[src/rtl/pbs_ctrl_if.sv]
// Signal bundle between the turn-sequencing controller and the battle datapath.
// The master side is the controller; the slave side is the datapath/environment.
interface pbs_ctrl_if #(
  parameter int unsigned TURN_W = 8
);
  logic              go;
  logic [1:0]        p_move_in;
  logic [3:0]        p_hp;
  logic [3:0]        AI_hp;
  logic [1:0]        p_move;
  logic              actr;
  logic              target;
  logic              calc_dmg;
  logic              app_dmg;
  logic              busy;
  logic              game_over;
  logic              winner;
  logic [TURN_W-1:0] turn_cnt;

  modport master (
    input  go, p_move_in, p_hp, AI_hp,
    output p_move, actr, target, calc_dmg, app_dmg, busy, game_over, winner, turn_cnt
  );

  modport slave (
    output go, p_move_in, p_hp, AI_hp,
    input  p_move, actr, target, calc_dmg, app_dmg, busy, game_over, winner, turn_cnt
  );
endinterface

[src/rtl/pbs_ctrl.sv]
// Battle turn sequencer: player attack, KO check, AI attack, KO check per confirm.
// Phase outputs are Moore-decoded from the state register, so reset drops them at once.
module pbs_ctrl #(
  parameter int unsigned HOLD   = 3,
  parameter int unsigned TURN_W = 8
) (
  input  logic         clk,
  input  logic         rst,
  pbs_ctrl_if.master   bus
);

  typedef enum logic [2:0] {
    S_IDLE     = 3'd0,
    S_P_CALC   = 3'd1,
    S_P_APPLY  = 3'd2,
    S_P_CHK    = 3'd3,
    S_AI_CALC  = 3'd4,
    S_AI_APPLY = 3'd5,
    S_AI_CHK   = 3'd6,
    S_OVER     = 3'd7
  } state_t;

  localparam logic [3:0] HOLD_LAST = 4'(HOLD - 1);

  state_t            r_state;
  logic [3:0]        r_hold_cnt;
  logic              r_go_q;
  logic [1:0]        r_p_move;
  logic              r_winner;
  logic [TURN_W-1:0] r_turn_cnt;

  logic w_go_rise;
  logic w_hold_done;
  logic w_actr;
  logic w_target;
  logic w_calc;
  logic w_app;
  logic w_busy;
  logic w_over;

  assign w_go_rise   = bus.go & ~r_go_q;
  assign w_hold_done = (r_hold_cnt == HOLD_LAST);

  // Turn sequencing state machine with latched move, winner and turn counter
  always_ff @(posedge clk or negedge rst) begin
    if (!rst) begin
      r_state    <= S_IDLE;
      r_hold_cnt <= 4'd0;
      r_go_q     <= 1'b0;
      r_p_move   <= 2'd0;
      r_winner   <= 1'b0;
      r_turn_cnt <= '0;
    end else begin
      r_go_q <= bus.go;
      case (r_state)
        S_IDLE: begin
          if (w_go_rise) begin
            r_p_move   <= bus.p_move_in;
            r_hold_cnt <= 4'd0;
            r_state    <= S_P_CALC;
          end
        end
        S_P_CALC, S_P_APPLY, S_AI_CALC, S_AI_APPLY: begin
          if (w_hold_done) begin
            r_hold_cnt <= 4'd0;
            case (r_state)
              S_P_CALC:  r_state <= S_P_APPLY;
              S_P_APPLY: r_state <= S_P_CHK;
              S_AI_CALC: r_state <= S_AI_APPLY;
              default:   r_state <= S_AI_CHK;
            endcase
          end else begin
            r_hold_cnt <= r_hold_cnt + 4'd1;
          end
        end
        S_P_CHK: begin
          // Player strikes first, so a double KO here is a player win
          if (bus.AI_hp == 4'd0) begin
            r_winner <= 1'b0;
            r_state  <= S_OVER;
          end else begin
            r_state  <= S_AI_CALC;
          end
        end
        S_AI_CHK: begin
          if (bus.p_hp == 4'd0) begin
            r_winner <= 1'b1;
            r_state  <= S_OVER;
          end else begin
            if (r_turn_cnt != {TURN_W{1'b1}}) begin
              r_turn_cnt <= r_turn_cnt + 1'b1;
            end
            r_state <= S_IDLE;
          end
        end
        S_OVER: begin
          r_state <= S_OVER;
        end
        default: begin
          r_state <= S_IDLE;
        end
      endcase
    end
  end

  // Moore decode of datapath controls from the current state
  always_comb begin
    w_actr   = 1'b0;
    w_target = 1'b1;
    w_calc   = 1'b0;
    w_app    = 1'b0;
    w_busy   = 1'b1;
    w_over   = 1'b0;
    case (r_state)
      S_IDLE:     w_busy = 1'b0;
      S_P_CALC:   w_calc = 1'b1;
      S_P_APPLY:  w_app  = 1'b1;
      S_P_CHK:    w_busy = 1'b1;
      S_AI_CALC:  begin w_actr = 1'b1; w_target = 1'b0; w_calc = 1'b1; end
      S_AI_APPLY: begin w_actr = 1'b1; w_target = 1'b0; w_app  = 1'b1; end
      S_AI_CHK:   begin w_actr = 1'b1; w_target = 1'b0; end
      S_OVER:     begin w_busy = 1'b0; w_over = 1'b1; end
      default:    w_busy = 1'b0;
    endcase
  end

  assign bus.p_move    = r_p_move;
  assign bus.actr      = w_actr;
  assign bus.target    = w_target;
  assign bus.calc_dmg  = w_calc;
  assign bus.app_dmg   = w_app;
  assign bus.busy      = w_busy;
  assign bus.game_over = w_over;
  assign bus.winner    = r_winner;
  assign bus.turn_cnt  = r_turn_cnt;

endmodule

[src/flat_wrapper.sv]
// flat-port wrapper written by rule: the top's interface ports become plain ports
module pbs_ctrl_flat 
#(
  parameter int unsigned HOLD   = 3,
  parameter int unsigned TURN_W = 8
)
  (clk, rst, bus_go, bus_p_move_in, bus_p_hp, bus_AI_hp, bus_p_move, bus_actr, bus_target, bus_calc_dmg, bus_app_dmg, bus_busy, bus_game_over, bus_winner, bus_turn_cnt);
  pbs_ctrl_if #(.TURN_W(TURN_W)) bus_i ();
  input  logic clk;
  input  logic rst;
  input wire logic [$bits(bus_i.go)-1:0] bus_go;
  input wire logic [$bits(bus_i.p_move_in)-1:0] bus_p_move_in;
  input wire logic [$bits(bus_i.p_hp)-1:0] bus_p_hp;
  input wire logic [$bits(bus_i.AI_hp)-1:0] bus_AI_hp;
  output wire logic [$bits(bus_i.p_move)-1:0] bus_p_move;
  output wire logic [$bits(bus_i.actr)-1:0] bus_actr;
  output wire logic [$bits(bus_i.target)-1:0] bus_target;
  output wire logic [$bits(bus_i.calc_dmg)-1:0] bus_calc_dmg;
  output wire logic [$bits(bus_i.app_dmg)-1:0] bus_app_dmg;
  output wire logic [$bits(bus_i.busy)-1:0] bus_busy;
  output wire logic [$bits(bus_i.game_over)-1:0] bus_game_over;
  output wire logic [$bits(bus_i.winner)-1:0] bus_winner;
  output wire logic [$bits(bus_i.turn_cnt)-1:0] bus_turn_cnt;
  assign bus_i.go = bus_go;
  assign bus_i.p_move_in = bus_p_move_in;
  assign bus_i.p_hp = bus_p_hp;
  assign bus_i.AI_hp = bus_AI_hp;
  assign bus_p_move = bus_i.p_move;
  assign bus_actr = bus_i.actr;
  assign bus_target = bus_i.target;
  assign bus_calc_dmg = bus_i.calc_dmg;
  assign bus_app_dmg = bus_i.app_dmg;
  assign bus_busy = bus_i.busy;
  assign bus_game_over = bus_i.game_over;
  assign bus_winner = bus_i.winner;
  assign bus_turn_cnt = bus_i.turn_cnt;
  pbs_ctrl #(.HOLD(HOLD), .TURN_W(TURN_W)) u_core (.clk(clk), .rst(rst), .bus(bus_i));
endmodule
[config.mk]
export PLATFORM = ihp-sg13g2
export DESIGN_NAME = pbs_ctrl_flat
export DESIGN_NICKNAME = d
export VERILOG_FILES = /design/src/rtl/pbs_ctrl_if.sv /design/src/rtl/pbs_ctrl.sv /design/src/flat_wrapper.sv
export SDC_FILE = /design/constraint.sdc
export NUM_CORES = 1
export LEC_CHECK = 0
export BUFFER_PORTS_ARGS = -buffer_cell sg13g2_buf_2
export CORE_AREA = 17 17 80 83
export DETAILED_ROUTE_END_ITERATION = 16
export DIE_AREA = 0 0 97 100
export PLACE_DENSITY_LB_ADDON = 0.2
export SYNTH_ARGS = -nofsm -noshare
export SYNTH_HDL_FRONTEND = slang
export SYNTH_SLANG_ARGS = --single-unit
[constraint.sdc]
create_clock -name clk -period 1 [get_ports clk]
set_input_delay 0.1 -clock clk [delete_from_list [all_inputs] [get_ports clk]]
set_output_delay 0.1 -clock clk [all_outputs]
set_load 0.03 [all_outputs]
==> results by group, run 1 <==
Status
  – Status: finished with violations
  – Failing checks: setup timing

Routing
  – Vias/cell: 5.60
  – Total number of vias: 947
  – WL final: 3660 um
  – DR DRC count: 0
  – Iter 0 DRT Violations: 69
  – WL per Instance: 21.7 um
  – Antenna viol nets, final: 0
  – Drt pass-1 iters: 4

Logic synthesis
  – Total number of yosys warnings: 1
  – Mean Syn Cell Area: 16.6 sq um
  – Cell Area, Synth: 1880 sq um
  – Synthesized instance count: 113
  – Distinct cells, synth: 26
  – Yosys top cell area share: 0.495
  – Register area share after synthesis: 0.495
  – Yosys reg bits: 19
  – Largest cells by area after synthesis: dfrbpq_1, mux2_1, a21oi_1
  – Syn nets: 126
  – Biggest area consumer among synthesized cells: dfrbpq_1

Placement
  – Placed inst area: 2220 sq um
  – Gp weighted congestion: 0.524
  – Worst slack, placed: 0.0187 ns
  – Hpwl dp: 2700 um
  – I/O Buffers: 29

Timing
  – Peak Freq: 999 MHz
  – Worst hold slack: 0.101 ns
  – Relative slew slack: 0.912
  – Final setup vio count: 1
  – RSZ-0062 raised after global routing: yes
  – Max-fanout violation count: 0
  – Slew Viols, Final: 0
  – Tmin final: 1.00 ns
  – PnR worst setup slack: -0.00132 ns
  – Clk_skew: 0.00407 ns
  – Fin crit share: 1.00
  – Tightest Pin Transition: 0.221 ns
  – Aggregate negative setup slack: -0.00132 ns
  – Hold Fails Final Rpt: 0

Power and ir drop
  – Internal power: 2.13 mW
  – Combinational share of power: 0.440
  – Static Leak: 94.7 nW
  – Sw Share: 0.325
  – Clock network fraction of total power: 0.081
  – Sequential group share of total power: 0.479
  – Overall power: 3.16 mW
  – PwrDens: 1270 nW/um^2
  – Peak supply drop: 8.30 mV
  – Net Switching: 1.03 mW

Setup path
  – Worst Path Arrival: 1.08 ns
  – CP Launch Type: flop
  – Worst-path maximum fanout: 5
  – Worst reg2reg endpoint: u_core.bus.turn_cnt[4]
  – RR Startpoint: u_core.bus.turn_cnt[2]
  – Reg2reg path depth: 5
  – Required time of the worst setup path: 1.08 ns
  – Critical path class: flop to flop
  – FF-to-FF setup slack: -0.001 ns
  – Crit end category: flop

Global routing
  – GRT Overall Usage: 0.0547
  – Initial antenna violation count: 0
  – Total congestion overflow: 0
  – Vias in the first global route: 917
  – First-pass GRT wire length: 5580 um
  – Largest net degree at the start of global routing: 9

Finish
  – NumNets Final: 183
  – Fraction of layout cells with a size suffix above 1: 0.349
  – Final instance area: 2490 sq um
  – FILL cells: 196
  – Most frequent cells in the layout: buf_2, buf_1, dfrbpq_1, nor2_1
  – Antenna diode count: 0
  – Most common cell after layout, fill and taps aside: buf_2
  – Layout area overhead: 32.7%

Min path
  – Worst Hold End: u_core.bus.p_move[0]
  – Worst hold start: bus_p_move_in[0]
  – Hold path cells: 2
  – HP Class: primary input to flop

CTS
  – Later-pin clock latency in the skew report: 0.19 ns
  – Total clock sinks: 19
  – Root Buffer: buf_2
  – CTS clk-pin slew, worst paths: 0.05 ns
  – H-Tree Level Count: 2
  – CTS tree: built
  – Clock Tree Buf Depth: 2
  – Total CTS buffers: 5

Floorplanning
  – Core area: 3770 sq um
  – Vert. Die Dim: 100 um
  – Ports: 30
  – Tap Count: 0
  – Full die area: 9700 sq um
  – Die X: 97 um
  – Initial Util: 0.498
  – Row count: 16

Job
  – Max-cap viol count: 0
[power groups by stage]
stage / Clock, mW / Combinational, mW / Sequential [mW]
after CTS: 0.268 / 1.23 / 1.48
after global routing: 0.303 / 1.51 / 1.54
final: 0.258 / 1.39 / 1.51
after global placement: 0 / 1.14 / 1.48
after floorplan: 0 / 0.709 / 1.56
after detailed placement: 0 / 1.15 / 1.49
[state kept, by name, indices dropped and copies added (netlist names)]
register / cells
u_core.bus.turn_cnt: 8
u_core.r_state: 3
u_core.r_hold_cnt: 4
u_core.bus.p_move: 2
u_core.r_go_q: 1
u_core.bus.winner: 1
[synthesized netlist by cell type, drive strengths merged]
master,n
xor2,3
a21o,5
a21oi,9
a22oi,1
nand2,7
or4,1
nor3,7
buf,3
and3,3
inv,6
nor2,12
nand3b,1
nor2b,2
nand3,6
xnor2,2
o21ai,7
or2,1
and2,1
mux2,6
nand2b,6
dfrbpq,19
nand4,1
nor4,4
[area by class of cell]
cell class / count / area (sq um) / area share
Sequential cell: 19 / 942 / 0.377
Multi-Input combinational cell: 85 / 929 / 0.372
Timing Repair Buffer: 53 / 539 / 0.216
Clock buffer: 5 / 45.4 / 0.0182
Inverter: 6 / 34.5 / 0.0138
Clock inverter: 1 / 5.44 / 0.00218
[metrics by stage]
stage | util | cells
global placement | 0.587 | 152
floorplan | - | 113
finish | 0.661 | 169
CTS | 0.616 | 160
global route | 0.661 | 169
detailed placement | 0.587 | 152
[critical path, cell delays in order (launching register included)]
cell and delay (ns):
dfrbpq_2 0.22, nand3_1 0.16, buf_1 0.12, buf_1 0.08, nor4_2 0.13, mux2_1 0.19
[layer usage]
metal   wire length (um)  global-route usage  vias to the layer above
Metal3              1410              0.0786                       25
Metal5                 0                   0                        -
Metal4               133                   0                        0
Metal1                 -                   -                      521
Metal2              2110               0.151                      401
[kinds of logic after synthesis]
| family | after synthesis | share of synthesized area |
|---|---|---|
| muxes | 6 | 0.0579 |
| AOI/OAI and AO/OA | 22 | 0.117 |
| and+or+nand+nor | 52 | 0.262 |
| DFF | 19 | 0.495 |
| buffers and inverters | 9 | 0.0299 |
| xor gates and xnor gates | 5 | 0.0386 |
[how the worst max path moves through the flow]
stage                           start                endpoint  slack, ns  cells past startpoint
2_1_floorplan  u_core.bus.turn_cnt[2]  u_core.bus.turn_cnt[6]      0.004                      4
5_1_grt             u_core.r_state[1]             bus_app_dmg      -0.04                      5
6_report       u_core.bus.turn_cnt[2]  u_core.bus.turn_cnt[4]     -0.001                      5
4_1_cts             u_core.r_state[1]              bus_target     -0.008                      6
3_3_place_gp        u_core.r_state[2]  u_core.bus.turn_cnt[2]       0.06                      5
3_5_place_dp        u_core.r_state[2]  u_core.bus.turn_cnt[2]       0.02                      5
[repair_timing]
action                                  in CTS  in global routing
endpoints found under the setup margin       6                 16
setup buffers                                1                  9
pin swaps                                    0                  7
endpoints found under the hold margin        1                  0
hold buffers                                 1                  0
resized for setup                            9                 20
Power figures use the tool's default switching activity.
==> inputs of run 2 (changes only) <==
HOLD_SLACK_MARGIN = 0.15   (was not set)
==> run 2 against run 1 <==
  * The flow now finishes without violations
  * Sequential power is essentially flat
  * Critical path depth is the same
  * Critical path type unchanged
  * Count of clock-buffer cells in the layout unchanged
  * Clock power about the same
  * Via count grew 1.1%
  * Largest cell class unchanged
==> results by group, run 2 (synthesis gave the netlist of run 1 again) <==
Floorplanning
  – Initial Util: 0.498
  – Row count: 16
  – Full die area: 9700 sq um
  – Vert. Die Dim: 100 um
  – Tap Count: 0
  – Die X: 97 um
  – Ports: 30
  – Core area: 3770 sq um

CTS
  – CTS tree: built
  – Clock Tree Buf Depth: 2
  – Total CTS buffers: 5
  – Later-pin clock latency in the skew report: 0.19 ns
  – Total clock sinks: 19
  – Root Buffer: buf_2
  – H-Tree Level Count: 2
  – CTS clk-pin slew, worst paths: 0.05 ns

Setup path
  – Cell Chain, Critical Path: nand3_1 > buf_1 > buf_1 > nor4_2 > mux2_1
  – CP Launch Type: flop
  – Worst Path Arrival: 1.08 ns
  – CP Buf/Inv Count: 2
  – Worst-path maximum fanout: 5
  – Crit end category: flop
  – Critical-path top delay cell: dfrbpq_2
  – Required time of the worst setup path: 1.08 ns
  – CP max stage delay: 0.22 ns
  – Crit path max-delay family: simple AND/OR/NAND/NOR gates
  – Critical path class: flop to flop
  – CP dominant cell by count: buf_1

Finish
  – Antenna diode count: 0
  – Most frequent cells in the layout: buf_2, buf_1, dfrbpq_1, nor2_1
  – Max FFs per register: 8
  – FF+latch area: 942 sq um
  – Most common cell after layout, fill and taps aside: buf_2
  – NumNets Final: 186
  – Layout area overhead: 35.3%
  – FILL cells: 194
  – Fin cells: 172
  – Fraction of layout cells with a size suffix above 1: 0.343
  – Final instance area: 2540 sq um
  – Area occupied by multi-input gates: 929 sq um

Placement
  – Placed inst area: 2220 sq um
  – Hpwl dp: 2700 um
  – Gp weighted congestion: 0.524
  – I/O Buffers: 29
  – Placed cell count: 152

Routing
  – Total number of vias: 957
  – Drt pass-1 iters: 4
  – Antenna viol nets, final: 0
  – Iter 0 DRT Violations: 67
  – DR DRC count: 0
  – DR WL Metal4: 144 um
  – Vias/cell: 5.56
  – Metal2 WL: 2100 um
  – DR WL Metal3: 1420 um
  – WL final: 3660 um
  – WL per Instance: 21.3 um

Job
  – Max-cap viol count: 0

Global routing
  – Vias in the first global route: 935
  – First-pass GRT wire length: 5620 um
  – Total congestion overflow: 0
  – Largest net degree at the start of global routing: 9
  – Initial antenna violation count: 0
  – GRT Overall Usage: 0.0549

Status
  – Status: finished, final reports clean

Power and ir drop
  – Static Leak: 92.3 nW
  – PwrDens: 1240 nW/um^2
  – Peak supply drop: 8.31 mV

Timing
  – Final setup vio count: 0
  – Slew Viols, Final: 0
  – Max-fanout violation count: 0
  – Peak Freq: 1000 MHz
  – Tightest Pin Transition: 0.218 ns
  – Fin crit share: 0.998
  – Relative slew slack: 0.913
  – Hold Fails Final Rpt: 0
  – Clk_skew: 0.00550 ns
  – RSZ-0062 raised after global routing: yes
  – Tmin final: 0.998 ns

Min path
  – HP Class: primary input to flop
[run 2: stage by stage]
stage	power (mW)	util	hold WS [ns]	worst slack, ns	setup TNS [ns]
3_5_place_dp	2.65	0.587	0.205	0.0187	0
5_1_grt	3.35	0.674	0.175	-0.0447	-0.198
2_1_floorplan	2.27	-	0.132	0.00444	0
4_1_cts	2.99	0.629	0.179	-0.00764	-0.0109
3_3_place_gp	2.62	0.587	0.200	0.0629	0
6_report	3.17	0.674	0.188	0.00242	0
[run 2: worst min-delay path, cell delays in order]
cell and delay [ns]:
buf_2 0.06, or4_1 0.07, o21ai_1 0.05, o21ai_1 0.03
[run 2: power breakdown]
group	internal, mW	total (mW)	switching [mW]
Clock	0.102	0.257	0.154
Sequential	1.37	1.51	0.148
Combinational	0.672	1.40	0.724
Total	2.14	3.17	1.03
[run 2: layout make-up]
class / instances / share of cell area
flip-flops and latches: 19 / 0.370
clock buffers: 5 / 0.0178
multi-input cells: 85 / 0.365
clock inverters: 1 / 0.00214
repair buffers: 56 / 0.231
inverters: 6 / 0.0136
[run 2: routing by layer]
| layer | vias to the layer above | share of wire | GRT usage |
|---|---|---|---|
| Metal1 | 528 | - | - |
| Metal2 | 404 | 0.57 | 0.151 |
| Metal3 | 25 | 0.39 | 0.0794 |
| Metal4 | 0 | 0.039 | 0 |
| Metal5 | - | 0 | 0 |
[run 2: repair_timing]
item,in CTS,in global routing
resized for setup,9,20
setup endpoints to repair,6,16
hold endpoints to repair,7,0
setup buffers,1,9
pin swaps,0,7
hold buffers,4,0
[run 2: path summary, 6_finish.rpt]
check                      slack [ns]                endpoint                    from  cells after the start
max in group asynchronous        0.23  u_core.bus.turn_cnt[5]                     rst                      3
min in group asynchronous        0.48    u_core.r_hold_cnt[2]                     rst                      2
max                             0.002  u_core.bus.turn_cnt[4]  u_core.bus.turn_cnt[2]                      5
min reg2reg                      0.31  u_core.bus.turn_cnt[1]  u_core.bus.turn_cnt[1]                      2
max reg2reg                     0.002  u_core.bus.turn_cnt[4]  u_core.bus.turn_cnt[2]                      5
min                              0.19       u_core.bus.winner            bus_AI_hp[2]                      4
==> inputs of run 3 (changes only) <==
BUFFER_PORTS_ARGS = not set   (was -buffer_cell sg13g2_buf_2)
DONT_BUFFER_PORTS = 1   (was not set)
==> run 3 against run 2 <==
  * Non-clock buffer count is 9 lower
  * First-iteration DRC count grew 10%
  * Sequential share of layout area increased by 0.73 points
  * Setup slack better by 0.045 ns
  * Total power grew 1.2%
  * Utilization decreased by 1.7 points
  * Critical endpoint is now u_core.bus.turn_cnt[7]
==> results by group, run 3 (synthesis gave the netlist of run 1 again) <==
Status
  – Status: finished, final reports clean

Timing
  – Relative slew slack: 0.879
  – Tightest Pin Transition: 0.303 ns
  – Peak Freq: 1050 MHz
  – PnR worst setup slack: 0.0475 ns
  – Max-fanout violation count: 0
  – Slew Viols, Final: 0
  – Final setup vio count: 0
  – Clk_skew: 0.0105 ns
  – RSZ-0062 raised after global routing: yes
  – Aggregate negative setup slack: 0 ns
  – Fin crit share: 0.953
  – Hold Fails Final Rpt: 0
  – Worst hold slack: 0.176 ns
  – Tmin final: 0.953 ns

Min path
  – Worst Hold End: u_core.r_state[0]
  – HP Class: primary input to flop
  – Worst hold start: bus_go
  – Hold path cells: 4

Finish
  – Area occupied by multi-input gates: 925 sq um
  – Layout area overhead: 31.9%
  – Post-Route Utilization: 0.657
  – FILL cells: 198
  – Final instance area: 2480 sq um
  – FF+latch area: 936 sq um
  – Antenna diode count: 0
  – Most frequent cells in the layout: buf_1, dfrbpq_1, nor2_1, buf_2, dlygate4sd3_1
  – NumNets Final: 177
  – Most common cell after layout, fill and taps aside: buf_1
  – Max FFs per register: 8
  – Fraction of layout cells with a size suffix above 1: 0.190

Power and ir drop
  – Sequential group share of total power: 0.475
  – PwrDens: 1290 nW/um^2
  – Sw Share: 0.327
  – Clock network fraction of total power: 0.082
  – Net Switching: 1.05 mW
  – Internal power: 2.16 mW
  – Peak supply drop: 9.54 mV
  – Combinational share of power: 0.443
  – Static Leak: 95.1 nW

Placement
  – Gp weighted congestion: 0.530
  – I/O Buffers: 0
  – Placed inst area: 2050 sq um
  – Worst slack, placed: 0.0705 ns
  – Hpwl dp: 2490 um

Routing
  – Antenna viol nets, final: 0
  – Drt pass-1 iters: 4
  – WL final: 3780 um
  – DR DRC count: 0
  – Iter 0 DRT Violations: 74
  – Vias/cell: 5.98
  – Total number of vias: 974
  – WL per Instance: 23.2 um

Global routing
  – Initial antenna violation count: 0
  – First-pass GRT wire length: 5680 um
  – Total congestion overflow: 0
  – Vias in the first global route: 904
  – GRT Overall Usage: 0.0547
  – Largest net degree at the start of global routing: 20

CTS
  – CTS clk-pin slew, worst paths: 0.06 ns
  – Clock Tree Buf Depth: 2
  – CTS tree: built
  – Total clock sinks: 19
  – Root Buffer: buf_2
  – Total CTS buffers: 5
  – Later-pin clock latency in the skew report: 0.19 ns
  – H-Tree Level Count: 2

Floorplanning
  – Ports: 30
  – Vert. Die Dim: 100 um
  – Row count: 16
  – Full die area: 9700 sq um
  – Tap Count: 0
  – Die X: 97 um
  – Core area: 3770 sq um
  – Initial Util: 0.498

Setup path
  – Worst reg2reg endpoint: u_core.bus.turn_cnt[7]
  – FF-to-FF setup slack: 0.05 ns
  – Worst Path Arrival: 1.03 ns
  – Reg2reg path depth: 5
  – RR Startpoint: u_core.bus.turn_cnt[1]
  – Crit end category: flop
  – Critical path class: flop to flop
  – Worst-path maximum fanout: 4
  – CP Launch Type: flop
  – Required time of the worst setup path: 1.08 ns

Job
  – Max-cap viol count: 0
run 3: worst max path at each step:
stage | slack [ns] | endpoint | startpoint | cells past startpoint
floorplan | 0.004 | u_core.bus.turn_cnt[6] | u_core.bus.turn_cnt[2] | 4
global placement | 0.1 | u_core.bus.turn_cnt[4] | u_core.r_state[2] | 4
detailed placement | 0.07 | u_core.bus.turn_cnt[4] | u_core.r_state[2] | 4
CTS | 0.01 | bus_app_dmg | u_core.r_state[1] | 4
global route | -0.07 | u_core.bus.turn_cnt[7] | u_core.bus.turn_cnt[2] | 5
finish | 0.05 | u_core.bus.turn_cnt[7] | u_core.bus.turn_cnt[1] | 5
run 3: layout make-up:
type                    instances  area share
inverters                       6      0.0139
clock buffers                   5      0.0183
multi-input cells              85       0.373
repair buffers                 47       0.215
clock inverters                 1     0.00219
flip-flops and latches         19       0.377
run 3: critical path: stages, from the launching register on:
cell and delay [ns]:
dfrbpq_1 0.20, nand3_1 0.17, nor4_2 0.19, buf_2 0.14, nand3_1 0.11, nand2_1 0.05
run 3: power groups by stage:
stage	Combinational [mW]	Clock [mW]	Sequential, mW
after floorplan	0.709	0	1.56
after global placement	1.05	0	1.50
after detailed placement	1.06	0	1.52
after CTS	1.17	0.272	1.51
after global routing	1.53	0.305	1.55
final	1.42	0.264	1.52
run 3: timing repair:
action,CTS,global route
setup buffers,0,9
hold endpoints to repair,25,0
hold buffers,9,0
gates resized for setup,11,19
setup endpoints to repair,6,11
pin swaps,0,6
run 3: through the flow:
stage / instances / total power [mW]
6_report: 163 / 3.20
2_1_floorplan: 113 / 2.27
3_5_place_dp: 136 / 2.58
3_3_place_gp: 136 / 2.56
4_1_cts: 151 / 2.95
5_1_grt: 163 / 3.38
run 3: layer usage:
metal,wire (um),vias up,track usage
Metal5,0,-,0
Metal2,2140,441,0.153
Metal4,82,0,0
Metal3,1560,24,0.0771
Metal1,-,509,-
